### src/rtl/dft_pkg.sv
`default_nettype none
// ============================================================================
// Module   : dft_pkg
// Brief    : Default sizing constants for the multi-octave DFT datapath.
// Revision : 1.0 - initial release
// ============================================================================
package dft_pkg;
    localparam int c_OCT  = 5;
    localparam int c_BINS = 24;
    localparam int c_N    = 16;
endpackage
`default_nettype wire

### src/rtl/octave_storage.sv
`default_nettype none
// ============================================================================
// Module   : octave_storage
// Brief    : Delayed-write shift register holding the most recent samples.
// Revision : 1.0 - initial release
// ============================================================================
module octave_storage #(
    parameter int N    = 16,
    parameter int SIZE = 8
) (
    input  logic                clk,
    input  logic                rst,
    input  logic signed [N-1:0] newSample,
    input  logic                writeSample,
    output logic signed [N-1:0] sample0,
    output logic signed [N-1:0] sample1,
    output logic signed [N-1:0] oldestSample
);
    logic                r_pend_valid;
    logic signed [N-1:0] r_pend_data;
    logic signed [N-1:0] r_entries [SIZE];

    // A write request lands in the store one edge after it is accepted.
    always_ff @(posedge clk or posedge rst) begin
        if (rst) begin
            r_pend_valid <= 1'b0;
            r_pend_data  <= '0;
        end else begin
            r_pend_valid <= writeSample;
            r_pend_data  <= newSample;
        end
    end

    always_ff @(posedge clk or posedge rst) begin
        if (rst) begin
            r_entries[0] <= '0;
        end else if (r_pend_valid) begin
            r_entries[0] <= r_pend_data;
        end
    end

    for (genvar i = 1; i < SIZE; i++) begin : g_shift
        always_ff @(posedge clk or posedge rst) begin
            if (rst) begin
                r_entries[i] <= '0;
            end else if (r_pend_valid) begin
                r_entries[i] <= r_entries[i-1];
            end
        end
    end

    assign sample0      = r_entries[0];
    assign sample1      = r_entries[1];
    assign oldestSample = r_entries[SIZE-1];
endmodule
`default_nettype wire

### src/rtl/dft_octave_support.sv
`default_nettype none
// ============================================================================
// Module   : dft_octave_support
// Brief    : Operation sequencer, octave write-pulse select and sample store.
// Revision : 1.0 - initial release
// ============================================================================
module dft_octave_support
    import dft_pkg::*;
#(
    parameter int OCT   = c_OCT,
    parameter int BINS  = c_BINS,
    parameter int LINES = 4,
    parameter int N     = c_N,
    parameter int SIZE  = 8
) (
    input  logic                                    clk,
    input  logic                                    rst,
    input  logic                                    enable,
    output logic [((OCT > 1) ? $clog2(OCT) : 1)-1:0]   octave,
    output logic                                    operation,
    output logic [((BINS > 1) ? $clog2(BINS) : 1)-1:0] bin,
    output logic                                    finished,
    input  logic                                    incr,
    output logic [LINES-1:0]                        writeLines,
    input  logic signed [N-1:0]                     newSample,
    input  logic                                    writeSample,
    output logic signed [N-1:0]                     sample0,
    output logic signed [N-1:0]                     sample1,
    output logic signed [N-1:0]                     oldestSample
);
    localparam int c_OCT_W = (OCT > 1) ? $clog2(OCT) : 1;
    localparam int c_BIN_W = (BINS > 1) ? $clog2(BINS) : 1;
    localparam logic [c_OCT_W-1:0] c_OCT_LAST = c_OCT_W'(OCT - 1);
    localparam logic [c_BIN_W-1:0] c_BIN_LAST = c_BIN_W'(BINS - 1);

    logic [c_OCT_W-1:0] r_octave;
    logic               r_operation;
    logic [c_BIN_W-1:0] r_bin;
    logic               r_started;
    logic [LINES-1:0]   r_count;

    // The first enabled edge only arms the counter, so bin 0 is held for a cycle.
    always_ff @(posedge clk or posedge rst) begin
        if (rst) begin
            r_octave    <= '0;
            r_operation <= 1'b0;
            r_bin       <= '0;
            r_started   <= 1'b0;
        end else if (!enable) begin
            r_octave    <= '0;
            r_operation <= 1'b0;
            r_bin       <= '0;
            r_started   <= 1'b0;
        end else if (!r_started) begin
            r_started <= 1'b1;
        end else if (r_bin == c_BIN_LAST) begin
            r_bin       <= '0;
            r_operation <= ~r_operation;
            if (r_operation) begin
                r_octave <= (r_octave == c_OCT_LAST) ? '0 : r_octave + 1'b1;
            end
        end else begin
            r_bin <= r_bin + 1'b1;
        end
    end

    assign octave    = r_octave;
    assign operation = r_operation;
    assign bin       = r_bin;
    assign finished  = (r_bin == c_BIN_LAST) && r_operation && (r_octave == c_OCT_LAST);

    always_ff @(posedge clk or posedge rst) begin
        if (rst) begin
            r_count <= '0;
        end else if (incr) begin
            r_count <= r_count + 1'b1;
        end
    end

    // Lowest set bit: line k fires every 2^(k+1) increments.
    assign writeLines = r_count & (~r_count + 1'b1);

    octave_storage #(
        .N    (N),
        .SIZE (SIZE)
    ) u_storage (
        .clk          (clk),
        .rst          (rst),
        .newSample    (newSample),
        .writeSample  (writeSample),
        .sample0      (sample0),
        .sample1      (sample1),
        .oldestSample (oldestSample)
    );
endmodule
`default_nettype wire

### config.mk
export PLATFORM = asap7
export DESIGN_NAME = dft_octave_support
export DESIGN_NICKNAME = d
export VERILOG_FILES = /design/src/rtl/dft_pkg.sv /design/src/rtl/octave_storage.sv /design/src/rtl/dft_octave_support.sv
export SDC_FILE = /design/constraint.sdc
export NUM_CORES = 1
export LEC_CHECK = 0
export BUFFER_PORTS_ARGS = -buffer_cell BUFx2_ASAP7_75t_R
export CAP_MARGIN = 40
export CORE_MARGIN = 0.75
export CORE_UTILIZATION = 24
export CORNER = TC
export CTS_BUF_LIST = BUFx8_ASAP7_75t_R
export DETAILED_ROUTE_END_ITERATION = 7
export HOLD_SLACK_MARGIN = 6.0
export SLEW_MARGIN = 20
export SYNTH_ARGS = -nofsm -noshare
export SYNTH_HDL_FRONTEND = slang
export SYNTH_SLANG_ARGS = --single-unit
### constraint.sdc
# times in ps, capacitances in fF
create_clock -name clk -period 650 [get_ports clk]
set_clock_uncertainty 15 [all_clocks]
set_input_delay 97.5 -clock clk [delete_from_list [all_inputs] [get_ports clk]]
set_output_delay 97.5 -clock clk [all_outputs]
set_load 2 [all_outputs]
==> flow_summary_export.csv, run 1 <==
group,metric,value,unit
drt,drc,0,
worst_setup_path,end_kind,"output pin",
timing,timing.final.ws_setup,259.6,ps
worst_setup_path,worstPathCellList,"OR4x1, OR4x1, NOR2x1, BUFx2",
timing,period_share,60.06,%
placed_design,dp_hpwl,1017,um
clocking,post-cts-setup-buffers,0,
grt,track_usage,4.065,%
clocking,cts_hold_buf,0,
clocking,clock_path_buffers,2,
synth,yosysWarnings,1,
drt,ant_nets,0,
worst_setup_path,r2r_setup_slack,309,ps
finish,final_util,28.63,%
finish,nNetsFinal,905,
timing,hold_viol,0,
grt,grt_max_degree,158,
finish,design_area,121.2,um^2
synth,syn_area,102.6,um^2
synth,synthDistinctLibCells,23,
finish,drive_gt1_share,29.99,%
clocking,post_cts_resized,0,
synth,ys_seq_elements,159,
floorplanning,fp-row-count,76,
clocking,clk_pin_slew,20,ps
grt,grt_pass1_vias,5417,
grt,grt_pass1_wl,2583,um
floorplanning,coreArea,423.3,um^2
drt,vias,5560,
finish,area_growth,18.15,%
synth,yosysTopAreaCellShare,58.77,%
finish,mostFrequentLayoutCells,"159 x DFFASRHQNx1, 159 x TIEHIx1, 154 x INVx1, 131 x OA21x2, 130 x NAND2x1",
pwr,p_total,690.9,uW
min_path,hp-class,"in2reg",
timing,slew_headroom,27.02,%
outcome,status,"finished clean",
worst_setup_path,path_buf_inv,1,
timing,whs,15.62,ps
synth,seq_area_frac_synth,58.77,%
worst_setup_path,cp_slowest_cell,"DFFASRHQNx1",
pwr,vdd_ir_drop_max,0.001626,V
flow_run,max_cap_viol_count,0,
worst_setup_path,critPathArrivalTime,278,ps
drt,vias_per_cell,5.300,
finish,stdcell_count,1049,
drt,drt-total-wl,1511,um
timing,finalCriticalPeriod,390.4,ps
placed_design,dp.cells,1015,
synth,async_flop_share,100.0,%
worst_setup_path,critPathTopFamily,"simple AND/OR/NAND/NOR gates",
drt,dr.pass1.iters,4,
clocking,clock-sinks,159,
timing,finalSetupTns,0,ps
worst_setup_path,critPathMaxFanout,7,
finish,num_antenna_cells,0,
drt,drtIter0Drc,159,
clocking,cts_tree,"built",
clocking,insertion_delay,65,ps
worst_setup_path,path_class,"reg2out",
placed_design,place_area,114.6,um^2
worst_setup_path,crit_top_cell,"OR4x1",
floorplanning,io_pins,83,
timing,setup_viol,0,
clocking,cts_htree_levels,4,
worst_setup_path,critPathMaxStageDelay,92,ps
pwr,leakagePower,78.66,nW
synth,avgSynthCellArea,0.1467,um^2
clocking,cts_root_buf,"BUFx8",
floorplanning,die_area,491.6,um^2
clocking,cts-buffers-inserted,17,
placed_design,place_congestion,0.5172,
worst_setup_path,critPathLaunchType,"register",
synth,syn_inst,699,
synth,synth_ff_type,"DFFASRHQNx1",
pwr,powerDensity,5702,nW/um^2
timing,rsz0062_at_grt,"no",
worst_setup_path,crit_required,538,ps
timing,clock.fmax,2561,MHz
timing,worst_slew_pin_slew,233.5,ps
placed_design,dp_slack,329.2,ps
placed_design,io_buffers,82,
grt,overflow,0,
synth,synth_area_leader_cell,"DFFASRHQNx1",
synth,synth_area_leaders,"DFFASRHQNx1 59%, OA21x2 13%, NAND2x1 11%",
drt,wl_per_cell,1.440,um
floorplanning,die_h,22.17,um
floorplanning,fp.dieW,22.17,um
floorplanning,start_util,24.23,%
timing,maxSlewViolCount,0,
final cells by class:
class                           count  area [um^2]
Sequential cell                   159        60.27
Clock buffer                       17        2.974
Multi-Input combinational cell    301        29.38
Timing Repair Buffer               88        7.436
Tap cell                          152        4.432
Fill cell                        1962        302.1
Clock inverter                     15        2.726
Inverter                          158        6.998
Tie cell                          159        6.955
Yosys cell counts (all sizes together) (2+ instances only):
library cell / count
OR4: 3
NOR2: 4
OA21: 131
XNOR2: 4
AND4: 2
INV: 158
AND2: 6
OR3: 5
BUF: 80
AND3: 6
DFFASRHQN: 159
OAI21: 4
NAND2: 130
final timing paths:
path / from / endpoint / cells after the start
min in group asynchronous: rst / r_count[2]$_DFFE_PP0P_ / 2
worst max register to register: u_storage.r_pend_valid$_DFF_PP0_ / u_storage.sample1[6]$_DFFE_PP0P_ / 5
worst min-delay path: newSample[13] / u_storage.r_pend_data[13]$_DFF_PP0_ / 1
worst max-delay path: bin[0]$_DFFE_PP0P_ / finished / 4
max in group asynchronous: rst / u_storage.r_entries[20]$_DFFE_PP0P_ / 3
worst min register to register: u_storage.r_pend_data[7]$_DFF_PP0_ / u_storage.sample0[7]$_DFFE_PP0P_ / 2
registers in the layout, indices dropped and copies added (netlist names):
register	cells
u_storage.sample1	16
bin	5
u_storage.sample0	16
u_storage.r_entries	80
octave	3
r_count	4
operation	1
u_storage.r_pend_data	16
u_storage.oldestSample	16
u_storage.r_pend_valid	1
r_started	1
power by group:
group	switching, mW	total (mW)	internal [mW]
combinational	0.0640	0.128	0.0638
clock	0.128	0.234	0.105
sequential	0.0291	0.329	0.300
worst register-to-register path, stage delays in order (launching register included):
cell and delay, ps:
DFFASRHQNx1 69, BUFx10 37, BUFx24 39, BUFx24 70, NAND2x1 66, OA21x2 26
cell families after synthesis:
kind of cell / synth area share, %
compound gates: 13.82
buf+inv: 12.54
other cells: 0.04265
simple gates: 14.03
flops: 58.77
xor+xnor: 0.7961
routing by layer:
metal / GRT usage [%] / vias up / routed length [um]
M7: 0 / - / 0
M6: 0 / 0 / 0
M5: 1.358 / 0 / 47
M4: 1.852 / 52 / 98
M3: 7.472 / 169 / 687
M2: 9.448 / 3098 / 678
M1: - / 2241 / -
No activity file was read; power rests on OpenSTA's default activity.
==> run 2, diff against run 1 <==
==> constraint.sdc (replaced) <==
# times in ps, capacitances in fF
create_clock -name clk -period 310 [get_ports clk]
set_clock_uncertainty 15 [all_clocks]
set_input_delay 46.5 -clock clk [delete_from_list [all_inputs] [get_ports clk]]
set_output_delay 46.5 -clock clk [all_outputs]
set_load 2 [all_outputs]
==> flow_summary_export.csv, run 2 (same netlist as run 1, synthesis figures left out) <==
group,metric,value,unit
outcome,status,"finished clean",
grt,track_usage,4.147,%
timing,clock.fmax,3320,MHz
finish,top_register,"u_storage.r_entries",
timing,finalCriticalPeriod,301.2,ps
timing,whs,13.62,ps
drt,drc,0,
worst_setup_path,path_class,"reg2out",
pwr,p_int,990.7,uW
finish,final_util,29.51,%
worst_setup_path,crit_required,249,ps
floorplanning,io_pins,83,
clocking,cts-buffers-inserted,17,
drt,ant_nets,0,
grt,grt_max_degree,70,
grt,globalRoutem4Util,1.852,%
pwr,p_total,1.425,mW
pwr,powerDensity,11410,nW/um^2
timing,slew_headroom,61.57,%
pwr,swShare,30.48,%
pwr,net-switching-power,434.4,uW
finish,area_growth,21.78,%
timing,maxSlewViolCount,0,
floorplanning,start_util,24.23,%
grt,globalRoutem2Util,9.742,%
worst_setup_path,reg2reg_from,"bin[0]$_DFFE_PP0P_",
worst_setup_path,critPathArrivalTime,240,ps
clocking,clk_pin_slew,17,ps
grt,overflow,0,
floorplanning,fp.dieW,22.17,um
min_path,hp-class,"in2reg",
drt,drtIter0Drc,212,
finish,fillers,1929,
pwr,clkPwrFrac,31.7,%
timing,worst_slew_pin_slew,123.0,ps
placed_design,place_area,115.9,um^2
grt,use_m3,7.448,%
clocking,cts_tree,"built",
finish,num_antenna_cells,0,
finish,nNetsFinal,974,
min_path,whs_path_depth,3,
drt,wl_per_cell,1.385,um
clocking,insertion_delay,65,ps
floorplanning,fp-row-count,76,
min_path,hp-start,"incr",
finish,largest_reg_flops,80,
worst_setup_path,end_kind,"output pin",
drt,drt-total-wl,1547,um
grt,grt_pass1_vias,5518,
finish,drive_gt1_share,34.82,%
drt,vias,5772,
timing,period_share,97.15,%
clocking,clock_path_buffers,2,
worst_setup_path,r2r_end,"operation$_DFFE_PP0P_",
floorplanning,die_h,22.17,um
pwr,pwr-share-comb,19.9,%
clocking,cts_root_buf,"BUFx8",
min_path,worstHoldEndpoint,"r_count[0]$_DFFE_PP0P_",
timing,rsz0062_at_grt,"yes",
grt,grt_pass1_wl,2623,um
placed_design,io_buffers,82,
pwr,leakagePower,83.06,nW
placed_design,dp_hpwl,1046,um
finish,design_area,124.9,um^2
placed_design,place_congestion,0.5102,
worst_setup_path,r2r_cells,6,
worst_setup_path,critPathMaxFanout,3,
flow_run,max_cap_viol_count,0,
timing,setup_viol,0,
floorplanning,die_area,491.6,um^2
clocking,clock-sinks,159,
drt,dr.pass1.iters,3,
pwr,vdd_ir_drop_max,0.003755,V
worst_setup_path,r2r_setup_slack,48,ps
clocking,cts_htree_levels,4,
finish,mostFrequentLayoutCells,"159 x DFFASRHQNx1, 159 x TIEHIx1, 155 x INVx1, 137 x BUFx2, 131 x OA21x2",
timing,finalSetupTns,0,ps
timing,hold_viol,0,
drt,vias_per_cell,5.167,
pwr,sequentialPowerShare,48.4,%
floorplanning,coreArea,423.3,um^2
worst_setup_path,critPathLaunchType,"register",
grt,busiest_layer,"M2",
==> run 2: cell count changes in the layout (fill, tap and decap cells not counted), moves of 2 or more <==
cell	previous run	this run
BUFx24	2	0
INVx2	4	6
CKINVDCx6p67	2	0
INVx4	4	1
CKINVDCx8	2	0
INVx5	1	4
BUFx2	82	137
INVx3	0	2
INVx8	2	0
BUFx3	1	11
BUFx6f	2	7
==> run 2: area by class of cell <==
class | count | area (um^2) | area share, %
inverters | 158 | 7.013 | 5.615
clock inverters | 13 | 1.312 | 1.051
tie cells | 159 | 6.955 | 5.569
clock buffers | 18 | 3.149 | 2.522
repair buffers | 157 | 12.38 | 9.911
flip-flops and latches | 159 | 60.27 | 48.26
well taps | 152 | 4.432 | 3.549
multi-input cells | 301 | 29.38 | 23.52
==> run 2: power by group through the flow <==
stage	registers, mW	logic [mW]	clock network, mW
2_1_floorplan	0.700	0.243	0
3_3_place_gp	0.706	0.271	0
3_5_place_dp	0.707	0.272	0
4_1_cts	0.692	0.287	0.464
5_1_grt	0.696	0.303	0.482
6_report	0.690	0.283	0.452
==> run 2: repair_timing <==
item | 4_1_cts | 5_1_grt
hold buffers | 56 | 0
endpoints found under the setup margin | 1 | 1
resized for setup | 0 | 1
setup buffers | 4 | 1
pin swaps | 2 | 0
hold endpoints to repair | 69 | 0
==> run 2: critical path, stage by stage, from the launching register on <==
cell and delay (ps):
DFFASRHQNx1 64, INVx1 20, NAND2x1 16, OR4x1 43, NOR2x1 12, BUFx3 19
==> run 2: metal layers <==
metal	vias up	wire length (um)
M4	50	108
M3	180	697
M1	2378	-
M7	-	0
M5	0	46
M6	0	0
M2	3164	694
==> run 2: how the worst max path moves through the flow <==
stage / depth (start not counted) / slack [ps] / start / to
finish: 5 / 9 / octave[2]$_DFFE_PP0P_ / finished
global route: 5 / -7 / octave[2]$_DFFE_PP0P_ / finished
CTS: 4 / 3 / operation$_DFFE_PP0P_ / finished
detailed placement: 4 / 47 / bin[1]$_DFFE_PP0P_ / finished
global placement: 4 / 47 / bin[1]$_DFFE_PP0P_ / finished
floorplan: 1 / 41 / rst / bin[0]$_DFFE_PP0P_
==> run 2: metrics by stage <==
step / worst slack, ps / instances
CTS: 3.330 / 1116
floorplan: 40.99 / 857
detailed placement: 46.54 / 1025
global placement: 46.99 / 1025
global route: -7.339 / 1117
finish: 8.836 / 1117
==> run 3, diff against run 2 <==
--- a/config.mk
+++ b/config.mk
@@ -7,7 +7,7 @@
 export LEC_CHECK = 0
 export BUFFER_PORTS_ARGS = -buffer_cell BUFx2_ASAP7_75t_R
 export CAP_MARGIN = 40
-export CORE_MARGIN = 0.75
+export CORE_MARGIN = 0.5
 export CORE_UTILIZATION = 24
 export CORNER = TC
 export CTS_BUF_LIST = BUFx8_ASAP7_75t_R
==> flow_summary_export.csv, run 3 (same netlist as run 1, synthesis figures left out) <==
group,metric,value,unit
grt,grt_max_degree,80,
worst_setup_path,crit_required,249,ps
finish,nNetsFinal,976,
timing,setup_viol,0,
outcome,status,"finished clean",
pwr,leakagePower,82.80,nW
clocking,clock-sinks,159,
finish,top_register,"u_storage.r_entries",
floorplanning,fp.dieW,21.67,um
timing,hold_viol,0,
worst_setup_path,critPathArrivalTime,236,ps
clocking,clk_pin_slew,17,ps
drt,vias_per_cell,5.223,
worst_setup_path,critPathLaunchType,"register",
floorplanning,io_pins,83,
drt,vias,5834,
worst_setup_path,critPathMaxFanout,2,
finish,mostFrequentLayoutCells,"159 x DFFASRHQNx1, 159 x TIEHIx1, 156 x INVx1, 137 x BUFx2, 131 x OA21x2",
drt,drtIter0Drc,137,
timing,clock.fmax,3357,MHz
grt,track_usage,4.255,%
grt,grt_pass1_wl,2625,um
clocking,cts-buffers-inserted,17,
floorplanning,start_util,24.23,%
grt,overflow,0,
finish,area_growth,21.72,%
grt,grt_pass1_vias,5547,
clocking,cts_htree_levels,4,
min_path,whs_path_depth,3,
clocking,cts_tree,"built",
timing,rsz0062_at_grt,"yes",
placed_design,place_congestion,0.5265,
drt,ant_nets,0,
clocking,cts_root_buf,"BUFx8",
placed_design,dp_hpwl,1054,um
finish,num_antenna_cells,0,
finish,largest_reg_flops,80,
floorplanning,die_h,21.67,um
worst_setup_path,r2r_cells,6,
worst_setup_path,end_kind,"output pin",
timing,period_share,96.10,%
floorplanning,coreArea,423.3,um^2
drt,dr.pass1.iters,2,
timing,slew_headroom,51.26,%
timing,maxSlewViolCount,0,
worst_setup_path,path_class,"reg2out",
timing,finalCriticalPeriod,297.9,ps
floorplanning,die_area,469.6,um^2
drt,drc,0,
finish,drive_gt1_share,34.72,%
pwr,vdd_ir_drop_max,0.003747,V
placed_design,place_area,115.7,um^2
pwr,powerDensity,11260,nW/um^2
finish,fillers,1954,
floorplanning,fp-row-count,76,
timing,whs,11.88,ps
placed_design,io_buffers,82,
finish,design_area,124.8,um^2
finish,seq_area,60.27,um^2
flow_run,max_cap_viol_count,0,
finish,multi_input_area,29.38,um^2
min_path,hp-class,"in2reg",
drt,drt-total-wl,1537,um
clocking,insertion_delay,65,ps
timing,worst_slew_pin_slew,156.0,ps
drt,wl_per_cell,1.376,um
clocking,clock_path_buffers,2,
[run 3: cell count changes in the layout (fill, tap and decap cells not counted), sizes merged]
cell / change
BUF: +2
INV: -3
CKINVDC: +1
[run 3: layout make-up]
cell class	instances	share of cell area [%]
tap	152	3.551
inverter	158	5.618
clock buffer	18	2.523
timing repair buffer	159	9.916
tie	159	5.571
sequential	159	48.28
clock inverter	11	1.004
multi-input combinational	301	23.53
[run 3: worst paths after layout]
check                      slack (ps)                               start                                    end
hold reg to reg                    49  u_storage.r_pend_data[4]$_DFF_PP0_       u_storage.sample0[4]$_DFFE_PP0P_
setup / recovery                   12                  bin[2]$_DFFE_PP0P_                               finished
max in group asynchronous         156                                 rst  u_storage.oldestSample[2]$_DFFE_PP0P_
setup reg to reg                   47                  bin[2]$_DFFE_PP0P_                  octave[2]$_DFFE_PP0P_
min in group asynchronous          20                                 rst                    r_started$_DFF_PP0_
hold / removal                     12                                incr                 r_count[0]$_DFFE_PP0P_
[run 3: power by group]
| part | total (mW) | internal, mW | leakage (nW) | switching [mW] |
|---|---|---|---|---|
| combinational | 0.283 | 0.144 | 47.5 | 0.139 |
| sequential | 0.691 | 0.631 | 30.1 | 0.0600 |
| clock | 0.432 | 0.210 | 5.20 | 0.222 |
| total | 1.41 | 0.985 | 82.8 | 0.421 |
[run 3: metrics by stage]
stage | setup TNS [ps] | std cells | total power, mW | setup WS (ps) | util (%)
3_3_place_gp | 0 | 1025 | 0.9755 | 46.71 | 27.34
5_1_grt | -1.434 | 1117 | 1.463 | -1.434 | 29.49
6_report | 0 | 1117 | 1.406 | 12.10 | 29.49
4_1_cts | 0 | 1114 | 1.423 | 1.926 | 29.43
2_1_floorplan | 0 | 857 | 0.9428 | 40.99 | -
3_5_place_dp | 0 | 1025 | 0.9794 | 46.21 | 27.34
[run 3: what timing repair did]
item                                    CTS  global route
setup buffers                             4             3
hold buffers                             56             0
resized for setup                         0             1
endpoints found under the setup margin    1             1
pin swaps                                 1             2
endpoints found under the hold margin    75             0
[run 3: metal layers]
| metal | GRT usage, % | wire, um | vias up |
|---|---|---|---|
| M2 | 9.989 | 687 | 3223 |
| M7 | 0 | 0 | - |
| M3 | 7.653 | 708 | 179 |
| M6 | 0 | 0 | 0 |
| M1 | - | - | 2379 |
| M5 | 1.668 | 48 | 0 |
| M4 | 1.798 | 93 | 53 |
[run 3: worst max-delay path, cell delays in order (launching register included)]
cell and delay, ps:
DFFASRHQNx1 63, OR4x1 42, OR4x1 36, NOR2x1 12, BUFx3 19
